==> src/rtl/yutorina_bus_if_pkg.sv <==
// Shared types and constants for the yutorina MEM-stage bus interface:
// state encodings, slave-select decode and word-level bus typedefs.
package yutorina_bus_if_pkg;

    localparam int WORD_ADDR_W  = 30;
    localparam int WORD_DATA_W  = 32;
    localparam int SPM_ADDR_LOC = 12;

    typedef logic [WORD_ADDR_W-1:0]  word_addr_t;
    typedef logic [WORD_DATA_W-1:0]  word_data_t;
    typedef logic [SPM_ADDR_LOC-1:0] spm_addr_t;

    localparam logic ENABLE_  = 1'b0;
    localparam logic DISABLE_ = 1'b1;
    localparam logic READ     = 1'b1;
    localparam logic WRITE    = 1'b0;

    localparam int       SLAVE_SEL_MSB = 29;
    localparam int       SLAVE_SEL_LSB = 27;
    localparam logic [2:0] SPM_SEL     = 3'h1;

    typedef enum logic [1:0] {
        BUS_IF_STATE_IDLE   = 2'd0,
        BUS_IF_STATE_REQ    = 2'd1,
        BUS_IF_STATE_ACCESS = 2'd2,
        BUS_IF_STATE_STALL  = 2'd3
    } bus_if_state_t;

    // Timeout counter width: just wide enough for the limit, kept within 8..16 bits.
    function automatic int unsigned timer_width(input int unsigned cycles);
        int unsigned w;
        w = $clog2(cycles);
        if (w < 8)  w = 8;
        if (w > 16) w = 16;
        return w;
    endfunction

endpackage

==> src/rtl/yutorina_bus_if_if.sv <==
// External shared-bus signal bundle; master is the CPU-side initiator,
// slave is the arbiter/target side.
interface yutorina_bus_if_if;
    import yutorina_bus_if_pkg::*;

    logic       bus_req_;
    logic       bus_grnt_;
    word_addr_t bus_addr;
    logic       bus_as_;
    logic       bus_rw;
    word_data_t bus_wr_data;
    word_data_t bus_rd_data;
    logic       bus_rdy_;
    logic       bus_err;

    modport master (
        output bus_req_, bus_addr, bus_as_, bus_rw, bus_wr_data, bus_err,
        input  bus_grnt_, bus_rd_data, bus_rdy_
    );

    modport slave (
        input  bus_req_, bus_addr, bus_as_, bus_rw, bus_wr_data, bus_err,
        output bus_grnt_, bus_rd_data, bus_rdy_
    );
endinterface

==> src/rtl/yutorina_bus_if_timer.sv <==
// ACCESS-phase timeout counter; only present when YUTORINA_BUS_IF_TIMEOUT_EN
// is defined, so the default build carries no counter logic at all.
`ifdef YUTORINA_BUS_IF_TIMEOUT_EN
module yutorina_bus_if_timer
    import yutorina_bus_if_pkg::*;
#(
    parameter int unsigned TIMEOUT_CYCLES = 256
) (
    input  logic clk,
    input  logic reset,
    input  logic clear,
    input  logic count,
    output logic expired
);
    localparam int unsigned CNT_W = timer_width(TIMEOUT_CYCLES);
    localparam logic [CNT_W-1:0] LIMIT = CNT_W'(TIMEOUT_CYCLES - 1);

    logic [CNT_W-1:0] cnt_reg, cnt_next;

    always_comb begin
        cnt_next = cnt_reg;
        if (clear)
            cnt_next = '0;
        else if (count)
            cnt_next = cnt_reg + 1'b1;
    end

    always_ff @(posedge clk) begin
        if (reset)
            cnt_reg <= '0;
        else
            cnt_reg <= cnt_next;
    end

    assign expired = count && (cnt_reg == LIMIT);
endmodule
`endif

==> src/rtl/yutorina_bus_if.sv <==
// MEM-stage bus interface: zero-stall SPM accesses plus arbitrated external
// bus accesses. Optional ACCESS timeout under YUTORINA_BUS_IF_TIMEOUT_EN.
module yutorina_bus_if
    import yutorina_bus_if_pkg::*;
#(
    parameter int unsigned TIMEOUT_CYCLES = 256
) (
    input  logic       clk,
    input  logic       reset,
    input  logic       stall,
    input  logic       flush,
    output logic       busy,
    input  word_addr_t addr,
    input  logic       as_,
    input  logic       rw,
    input  word_data_t wr_data,
    output word_data_t rd_data,
    output spm_addr_t  spm_addr,
    output logic       spm_as_,
    output logic       spm_rw,
    output word_data_t spm_wr_data,
    input  word_data_t spm_rd_data,
    yutorina_bus_if_if.master bus
);
    if (TIMEOUT_CYCLES < 2) begin : g_bad_timeout
        $error("TIMEOUT_CYCLES must be at least 2");
    end

    bus_if_state_t state_reg, state_next;
    logic       bus_req_reg, bus_req_next;
    logic       bus_as_reg, bus_as_next;
    word_addr_t bus_addr_reg, bus_addr_next;
    logic       bus_rw_reg, bus_rw_next;
    word_data_t bus_wr_data_reg, bus_wr_data_next;
    word_data_t rd_buf_reg, rd_buf_next;
    logic       sel_spm_reg, sel_spm_next;
    logic       err_pulse;
    logic       req_valid, is_spm;

    assign req_valid = (as_ == ENABLE_) && !stall && !flush;
    assign is_spm    = (addr[SLAVE_SEL_MSB:SLAVE_SEL_LSB] == SPM_SEL);

`ifdef YUTORINA_BUS_IF_TIMEOUT_EN
    logic timer_clear, timer_count, timer_expired;

    yutorina_bus_if_timer #(.TIMEOUT_CYCLES(TIMEOUT_CYCLES)) u_timer (
        .clk     (clk),
        .reset   (reset),
        .clear   (timer_clear),
        .count   (timer_count),
        .expired (timer_expired)
    );
`endif

    always_comb begin
        state_next       = state_reg;
        bus_req_next     = bus_req_reg;
        bus_as_next      = bus_as_reg;
        bus_addr_next    = bus_addr_reg;
        bus_rw_next      = bus_rw_reg;
        bus_wr_data_next = bus_wr_data_reg;
        rd_buf_next      = rd_buf_reg;
        sel_spm_next     = 1'b0;
        busy             = 1'b0;
        err_pulse        = 1'b0;
        spm_as_          = DISABLE_;
        spm_addr         = addr[SPM_ADDR_LOC-1:0];
        spm_rw           = rw;
        spm_wr_data      = wr_data;
`ifdef YUTORINA_BUS_IF_TIMEOUT_EN
        timer_clear      = 1'b0;
        timer_count      = 1'b0;
`endif
        case (state_reg)
            BUS_IF_STATE_IDLE: begin
                if (req_valid) begin
                    if (is_spm) begin
                        spm_as_      = ENABLE_;
                        sel_spm_next = (rw == READ);
                    end else begin
                        busy             = 1'b1;
                        bus_req_next     = ENABLE_;
                        bus_addr_next    = addr;
                        bus_rw_next      = rw;
                        bus_wr_data_next = wr_data;
                        state_next       = BUS_IF_STATE_REQ;
                    end
                end
            end
            BUS_IF_STATE_REQ: begin
                busy = 1'b1;
                if (bus.bus_grnt_ == ENABLE_) begin
                    bus_as_next = ENABLE_;
                    state_next  = BUS_IF_STATE_ACCESS;
`ifdef YUTORINA_BUS_IF_TIMEOUT_EN
                    timer_clear = 1'b1;
`endif
                end
            end
            BUS_IF_STATE_ACCESS: begin
                // Strobe is a single-cycle pulse; ready is only looked at here.
                busy        = 1'b1;
                bus_as_next = DISABLE_;
                if (bus.bus_rdy_ == ENABLE_) begin
                    if (bus_rw_reg == READ)
                        rd_buf_next = bus.bus_rd_data;
                    bus_req_next = DISABLE_;
                    state_next   = stall ? BUS_IF_STATE_STALL : BUS_IF_STATE_IDLE;
                end
`ifdef YUTORINA_BUS_IF_TIMEOUT_EN
                else begin
                    timer_count = 1'b1;
                    if (timer_expired) begin
                        rd_buf_next  = '0;
                        err_pulse    = 1'b1;
                        bus_req_next = DISABLE_;
                        state_next   = stall ? BUS_IF_STATE_STALL : BUS_IF_STATE_IDLE;
                    end
                end
`endif
            end
            BUS_IF_STATE_STALL: begin
                if (!stall)
                    state_next = BUS_IF_STATE_IDLE;
            end
            default: state_next = BUS_IF_STATE_IDLE;
        endcase
    end

    always_ff @(posedge clk) begin
        if (reset) begin
            state_reg       <= BUS_IF_STATE_IDLE;
            bus_req_reg     <= DISABLE_;
            bus_as_reg      <= DISABLE_;
            bus_addr_reg    <= '0;
            bus_rw_reg      <= READ;
            bus_wr_data_reg <= '0;
            rd_buf_reg      <= '0;
            sel_spm_reg     <= 1'b0;
        end else begin
            state_reg       <= state_next;
            bus_req_reg     <= bus_req_next;
            bus_as_reg      <= bus_as_next;
            bus_addr_reg    <= bus_addr_next;
            bus_rw_reg      <= bus_rw_next;
            bus_wr_data_reg <= bus_wr_data_next;
            rd_buf_reg      <= rd_buf_next;
            sel_spm_reg     <= sel_spm_next;
        end
    end

    assign rd_data         = sel_spm_reg ? spm_rd_data : rd_buf_reg;
    assign bus.bus_req_    = bus_req_reg;
    assign bus.bus_as_     = bus_as_reg;
    assign bus.bus_addr    = bus_addr_reg;
    assign bus.bus_rw      = bus_rw_reg;
    assign bus.bus_wr_data = bus_wr_data_reg;
    assign bus.bus_err     = err_pulse;
endmodule

==> src/flat_wrapper.sv <==
// flat-port wrapper written by rule: the top's interface ports become plain ports
module yutorina_bus_if_flat import yutorina_bus_if_pkg::*;
#(
    parameter int unsigned TIMEOUT_CYCLES = 256
)
  (clk, reset, stall, flush, busy, addr, as_, rw, wr_data, rd_data, spm_addr, spm_as_, spm_rw, spm_wr_data, spm_rd_data, bus_bus_req_, bus_bus_addr, bus_bus_as_, bus_bus_rw, bus_bus_wr_data, bus_bus_err, bus_bus_grnt_, bus_bus_rd_data, bus_bus_rdy_);
  yutorina_bus_if_if bus_i ();
  input  logic clk;
  input  logic reset;
  input  logic stall;
  input  logic flush;
  output logic busy;
  input  word_addr_t addr;
  input  logic as_;
  input  logic rw;
  input  word_data_t wr_data;
  output word_data_t rd_data;
  output spm_addr_t spm_addr;
  output logic spm_as_;
  output logic spm_rw;
  output word_data_t spm_wr_data;
  input  word_data_t spm_rd_data;
  output wire logic [$bits(bus_i.bus_req_)-1:0] bus_bus_req_;
  output wire logic [$bits(bus_i.bus_addr)-1:0] bus_bus_addr;
  output wire logic [$bits(bus_i.bus_as_)-1:0] bus_bus_as_;
  output wire logic [$bits(bus_i.bus_rw)-1:0] bus_bus_rw;
  output wire logic [$bits(bus_i.bus_wr_data)-1:0] bus_bus_wr_data;
  output wire logic [$bits(bus_i.bus_err)-1:0] bus_bus_err;
  input wire logic [$bits(bus_i.bus_grnt_)-1:0] bus_bus_grnt_;
  input wire logic [$bits(bus_i.bus_rd_data)-1:0] bus_bus_rd_data;
  input wire logic [$bits(bus_i.bus_rdy_)-1:0] bus_bus_rdy_;
  assign bus_bus_req_ = bus_i.bus_req_;
  assign bus_bus_addr = bus_i.bus_addr;
  assign bus_bus_as_ = bus_i.bus_as_;
  assign bus_bus_rw = bus_i.bus_rw;
  assign bus_bus_wr_data = bus_i.bus_wr_data;
  assign bus_bus_err = bus_i.bus_err;
  assign bus_i.bus_grnt_ = bus_bus_grnt_;
  assign bus_i.bus_rd_data = bus_bus_rd_data;
  assign bus_i.bus_rdy_ = bus_bus_rdy_;
  yutorina_bus_if #(.TIMEOUT_CYCLES(TIMEOUT_CYCLES)) u_core (.clk(clk), .reset(reset), .stall(stall), .flush(flush), .busy(busy), .addr(addr), .as_(as_), .rw(rw), .wr_data(wr_data), .rd_data(rd_data), .spm_addr(spm_addr), .spm_as_(spm_as_), .spm_rw(spm_rw), .spm_wr_data(spm_wr_data), .spm_rd_data(spm_rd_data), .bus(bus_i));
endmodule
==> config.mk <==
export PLATFORM = asap7
export DESIGN_NAME = yutorina_bus_if_flat
export DESIGN_NICKNAME = d
export VERILOG_FILES = /design/src/rtl/yutorina_bus_if_pkg.sv /design/src/rtl/yutorina_bus_if_if.sv /design/src/rtl/yutorina_bus_if_timer.sv /design/src/rtl/yutorina_bus_if.sv /design/src/flat_wrapper.sv
export SDC_FILE = /design/constraint.sdc
export NUM_CORES = 1
export LEC_CHECK = 0
export ABC_AREA = 0
export BUFFER_PORTS_ARGS = -buffer_cell BUFx2_ASAP7_75t_R
export CAP_MARGIN = 40
export CELL_PAD_IN_SITES_DETAIL_PLACEMENT = 2
export CELL_PAD_IN_SITES_GLOBAL_PLACEMENT = 2
export CORE_MARGIN = 1.2
export CORE_UTILIZATION = 25
export CORNER = TC
export CTS_BUF_LIST = BUFx4_ASAP7_75t_R BUFx8_ASAP7_75t_R
export CTS_CLUSTER_SIZE = 14
export DETAILED_ROUTE_END_ITERATION = 8
export PLACE_DENSITY_LB_ADDON = 0.1
export SLEW_MARGIN = 20
export SYNTH_ARGS = -nofsm -noshare
export SYNTH_HDL_FRONTEND = slang
export SYNTH_SLANG_ARGS = --single-unit
==> constraint.sdc <==
# times in ps, capacitances in fF
create_clock -name clk -period 245 [get_ports clk]
set_clock_uncertainty 10 [all_clocks]
set_input_delay 12.25 -clock clk [delete_from_list [all_inputs] [get_ports clk]]
set_output_delay 12.25 -clock clk [all_outputs]
set_load 10 [all_outputs]
* Word-level counts from Yosys, hierarchy flattened
Index checks and enable logic that the tools add are counted.
** Cells by class
- Eq/ne operators :: 9
- Multiplexer cells :: 19
- Bitwise gates (word level) :: 5
- Reductions and logical operators :: 14
** Operators with widths (number)
- $mux W32 :: 1
- $mux W2 :: 6
- $mux W1 :: 8
- $ne A2 B2 Y1 const B :: 4
- $pmux W2 S4 :: 1
- $pmux W1 S2 :: 3
- $reduce_and A3 Y1 :: 2
- $not A1 Y1 :: 5
- $reduce_and A5 Y1 :: 1
- $eq A2 B2 Y1 const B :: 2
- $reduce_and A4 Y1 :: 1
- $reduce_bool A2 Y1 :: 2
- $reduce_or A4 Y1 :: 1
- $eq A3 B1 Y1 const B :: 1
- $eq A2 B1 Y1 const B :: 1
- $logic_and A1 B1 Y1 :: 2
- $logic_not A1 Y1 :: 2
- $logic_not A2 Y1 :: 1
- $ne A2 B1 Y1 const B :: 1
- $reduce_and A2 Y1 :: 1
- $reduce_or A2 Y1 :: 1
** Storage, ports and cells
- Register bits :: 100
- Output and inout port bits :: 145
- Logic and storage cells :: 55

* Longest topological paths before layout
- Word-level depth :: 5
- Depth in mapped cells :: 6
- Depth with buffers taken out :: 4

* Worst setup path before layout
Ideal clock, no wire load.
- Path kind :: register to register
- From :: register u_core.state_reg[0]
- To :: register u_core.rd_buf_reg[10]
- Arrival time :: 213.1 ps
- Required time :: 214.9 ps
- Path slack :: 1.8 ps
- Stages on the path, launching flop included :: 7
- Buffers on the path :: 2
- Path through :: DFFHQNx1 > INVx2 > OR4x1 > BUFx3 > BUFx6f > NAND2x1 > OA211x2
** On the way
- Cells in the longest elaborated chain, start to end :: 2
** RTL lines
- start: declaration :: line yutorina_bus_if.sv:29 : bus_if_state_t state_reg, state_next;
- start signal: assignment :: line yutorina_bus_if.sv:141 : state_reg <= state_next;
- $eq A2 B2 Y1 :: line yutorina_bus_if.sv:74 : case (state_reg)
- $reduce_and A3 Y1 (no line)
- end signal: assignment :: line yutorina_bus_if.sv:147 : rd_buf_reg <= rd_buf_next;
- end: declaration :: line yutorina_bus_if.sv:35 : word_data_t rd_buf_reg, rd_buf_next;
No other way between the ends.
A chain may end at the register's enable or synchronous reset.

* Worst setup path in the final report
- From :: register u_core.state_reg[1]
- To :: output busy
** On the way
- Cells in the longest elaborated chain, start to end :: 3
- Elaborated cells on any way between the ends :: 5
- Those cells by class :: 2 x eq/ne; 1 x mux; 2 x reduce/logical
** RTL lines
- $eq A2 B1 Y1 or $eq A2 B2 Y1 (tied branches) :: line yutorina_bus_if.sv:74
- $reduce_or A2 Y1 (no line)
- $pmux W1 S2 (*) :: line yutorina_bus_if.sv:74
- end: declaration :: line flat_wrapper.sv:12 : output logic busy;
Every way passes the cells marked *; elsewhere a longest branch is shown, timed or not.

==> out/metrics.csv <==
metric;value;unit
place_ws;-4.410;ps
setup_viol;66;
whs;5.269;ps
final_core_utilization;46.42;%
cp-start-kind;register;
fin_cells;1228;
vias_per_cell;6.013;
synth_nets;675;
die_h;18.95;um
wl_m2;1.049;mm
design_area;123.9;sq um
drv_cap;0;
drt_iter0_drc;109;
syn-cell-area;68.47;sq um
grt_pass1_wl;3.893;mm
max_slew_margin;59.94;%
synth_flop_cell;DFFHQNx1;
fin_crit_sh;120.8;%
totalWireLength;3.074;mm
rows;60;
syn_to_final_growth;80.90;%
routed-wl-m3;1.608;mm
period_needed;295.9;ps
start_util;25.66;%
power_leakage;146.1;nW
numCtsBuffers;9;
cp_slowest_cell;DFFHQNx1;
final_nets;1237;
synthTopCellsByCount;DFFHQNx1, OA211x2, BUFx2, INVx1, NAND2x1;
grt_pass1_vias;7072;
path_common_cell;BUFx6f;
synth_area_per_cell;0.1266;sq um
pin_count;279;
fill_cells;1897;
setup_tns;-2427;ps
synth_cells;541;
ir_drop;0.003394;V
setup_ws;-50.89;ps
run_status;finished, violations left;
total_power;1.212;mW
cts_max_path_buffers;2;
grt_max_degree;96;
worst_slew_pin_slew;128.2;ps
die-area;359.1;sq um
drc;0;
ys_seq_area_share;42.59;%
drv_slew;0;
synth.area.top_cells;DFFHQNx1, OA211x2, BUFx2;
critical_path_class;register to output pin;
cp_max_fo;2;
grt-ovfl-total;0;
max_stage_delay;63;ps
n_antenna_cell;0;
clkSinkCount;100;
yosysMostFrequentCell;DFFHQNx1;
via_count;7384;
violations;setup timing;
yosysTopAreaCellShare;42.59;%
drt-wirelength-per-cell;2.503;um
clockRootBuffer;BUFx4;
first_pass_iters;3;
pwr_density_cell;9789;mW/mm^2
grtUsageTotal;8.479;%
place_area;87.38;sq um
async_flop_share;0;%
dieWidth;18.95;um
layout-drive-gt1-share;72.20;%
h-tree-depth;3;
crit_chain;BUFx6f -> INVx3 -> OR4x1 -> OA211x2 -> AOI21x1 -> BUFx6f;
rsz0062_at_grt;true;
max_freq;3380;MHz
clock_latency;66;ps
hold_viol_final;0;
coreArea;266.8;sq um
yosysTopAreaCell;DFFHQNx1;
dpl.cell_count;870;
port_buffers;277;
gp_congestion;0.5350;
m4WireLength;254;um
synth_cell_types;26;
synth_seq_cells;100;
ant_nets;0;
cp-end-kind;output pin;
yosys_warnings;1;
cp.arrival;274;ps
hpwl;1.691;mm
crit_required;223;ps
hp-class;input port to register;
clk_transition_reported_paths;30;ps
cts_tree;built;
==> layer usage <==
| layer | share of wire (%) | global-route usage (%) |
|---|---|---|
| M7 | 0 | 0 |
| M6 | 0 | 0 |
| M5 | 5.3 | 3.454 |
| M4 | 8.3 | 4.317 |
| M3 | 52 | 17.72 |
| M2 | 34 | 15.92 |
==> worst paths after layout <==
kind / from / end / slack, ps / cells past startpoint
worst max-delay path: u_core.state_reg[1] / busy / -51 / 6
worst min-delay path: stall / u_core.state_reg[1] / 5 / 4
worst max register to register: u_core.state_reg[1] / u_core.rd_buf_reg[20] / -38 / 8
worst min register to register: u_core.bus.bus_addr[28] / u_core.bus.bus_addr[28] / 62 / 2
==> worst max-delay path: cells and delay by family (launching register included) <==
family | cells | cell delay, ps
flops | 1 | 62
buf+inv | 3 | 54
compound gates | 2 | 52
simple gates | 1 | 36
==> kinds of logic (layout without fill, tap and decap cells) <==
| logic type | after synthesis | in the layout | synth area share, % |
|---|---|---|---|
| AO/OA/AOI/OAI | 195 | 195 | 30.88 |
| buffers and inverters | 161 | 727 | 15.27 |
| flip-flops | 100 | 100 | 42.59 |
| other | 1 | 1 | 0.06388 |
| AND/OR/NAND/NOR | 84 | 85 | 11.20 |
==> layout make-up <==
class	instances	area, sq um	area share (%)
repair buffers	640	55.26	44.61
multi-input cells	280	31.19	25.18
flip-flops and latches	100	29.16	23.54
well taps	120	3.499	2.825
inverters	71	3.208	2.590
clock buffers	10	1.021	0.8240
clock inverters	6	0.4811	0.3885
tie cells	1	0.04374	0.03531
==> power breakdown <==
part	leakage [nW]	switching [mW]	internal (mW)
clock network	1.73	0.176	0.0846
registers	22.1	0.00991	0.512
logic	122	0.239	0.191
total	146	0.425	0.788
==> layout by cell type, fill, tap and decap left out <==
cell,instances
AND4x1,2
AND4x2,1
AO21x1,63
AO221x1,1
AO32x1,2
AOI21x1,1
AOI221x1,1
BUFx12f,22
BUFx2,542
BUFx3,17
BUFx4,10
BUFx4f,4
BUFx6f,55
DFFHQNx1,100
INVx1,66
INVx2,4
INVx3,3
INVx4,4
NAND2x1,27
NAND2x2,40
NOR2x1,8
NOR3x1,2
OA211x2,91
OA21x2,2
OA221x2,1
OA22x2,1
OAI21x1,32
OR2x2,1
OR3x2,1
OR4x1,2
OR4x2,1
TIELOx1,1
==> what timing repair did <==
| action | in CTS | in global routing |
|---|---|---|
| hold buffers | 183 | 119 |
| gates cloned | 11 | 13 |
| hold endpoints to repair | 100 | 99 |
| pin swaps | 20 | 18 |
| setup endpoints to repair | 97 | 72 |
| resized for setup | 171 | 76 |
| setup buffers | 11 | 17 |
Power figures use the tool's default switching activity.
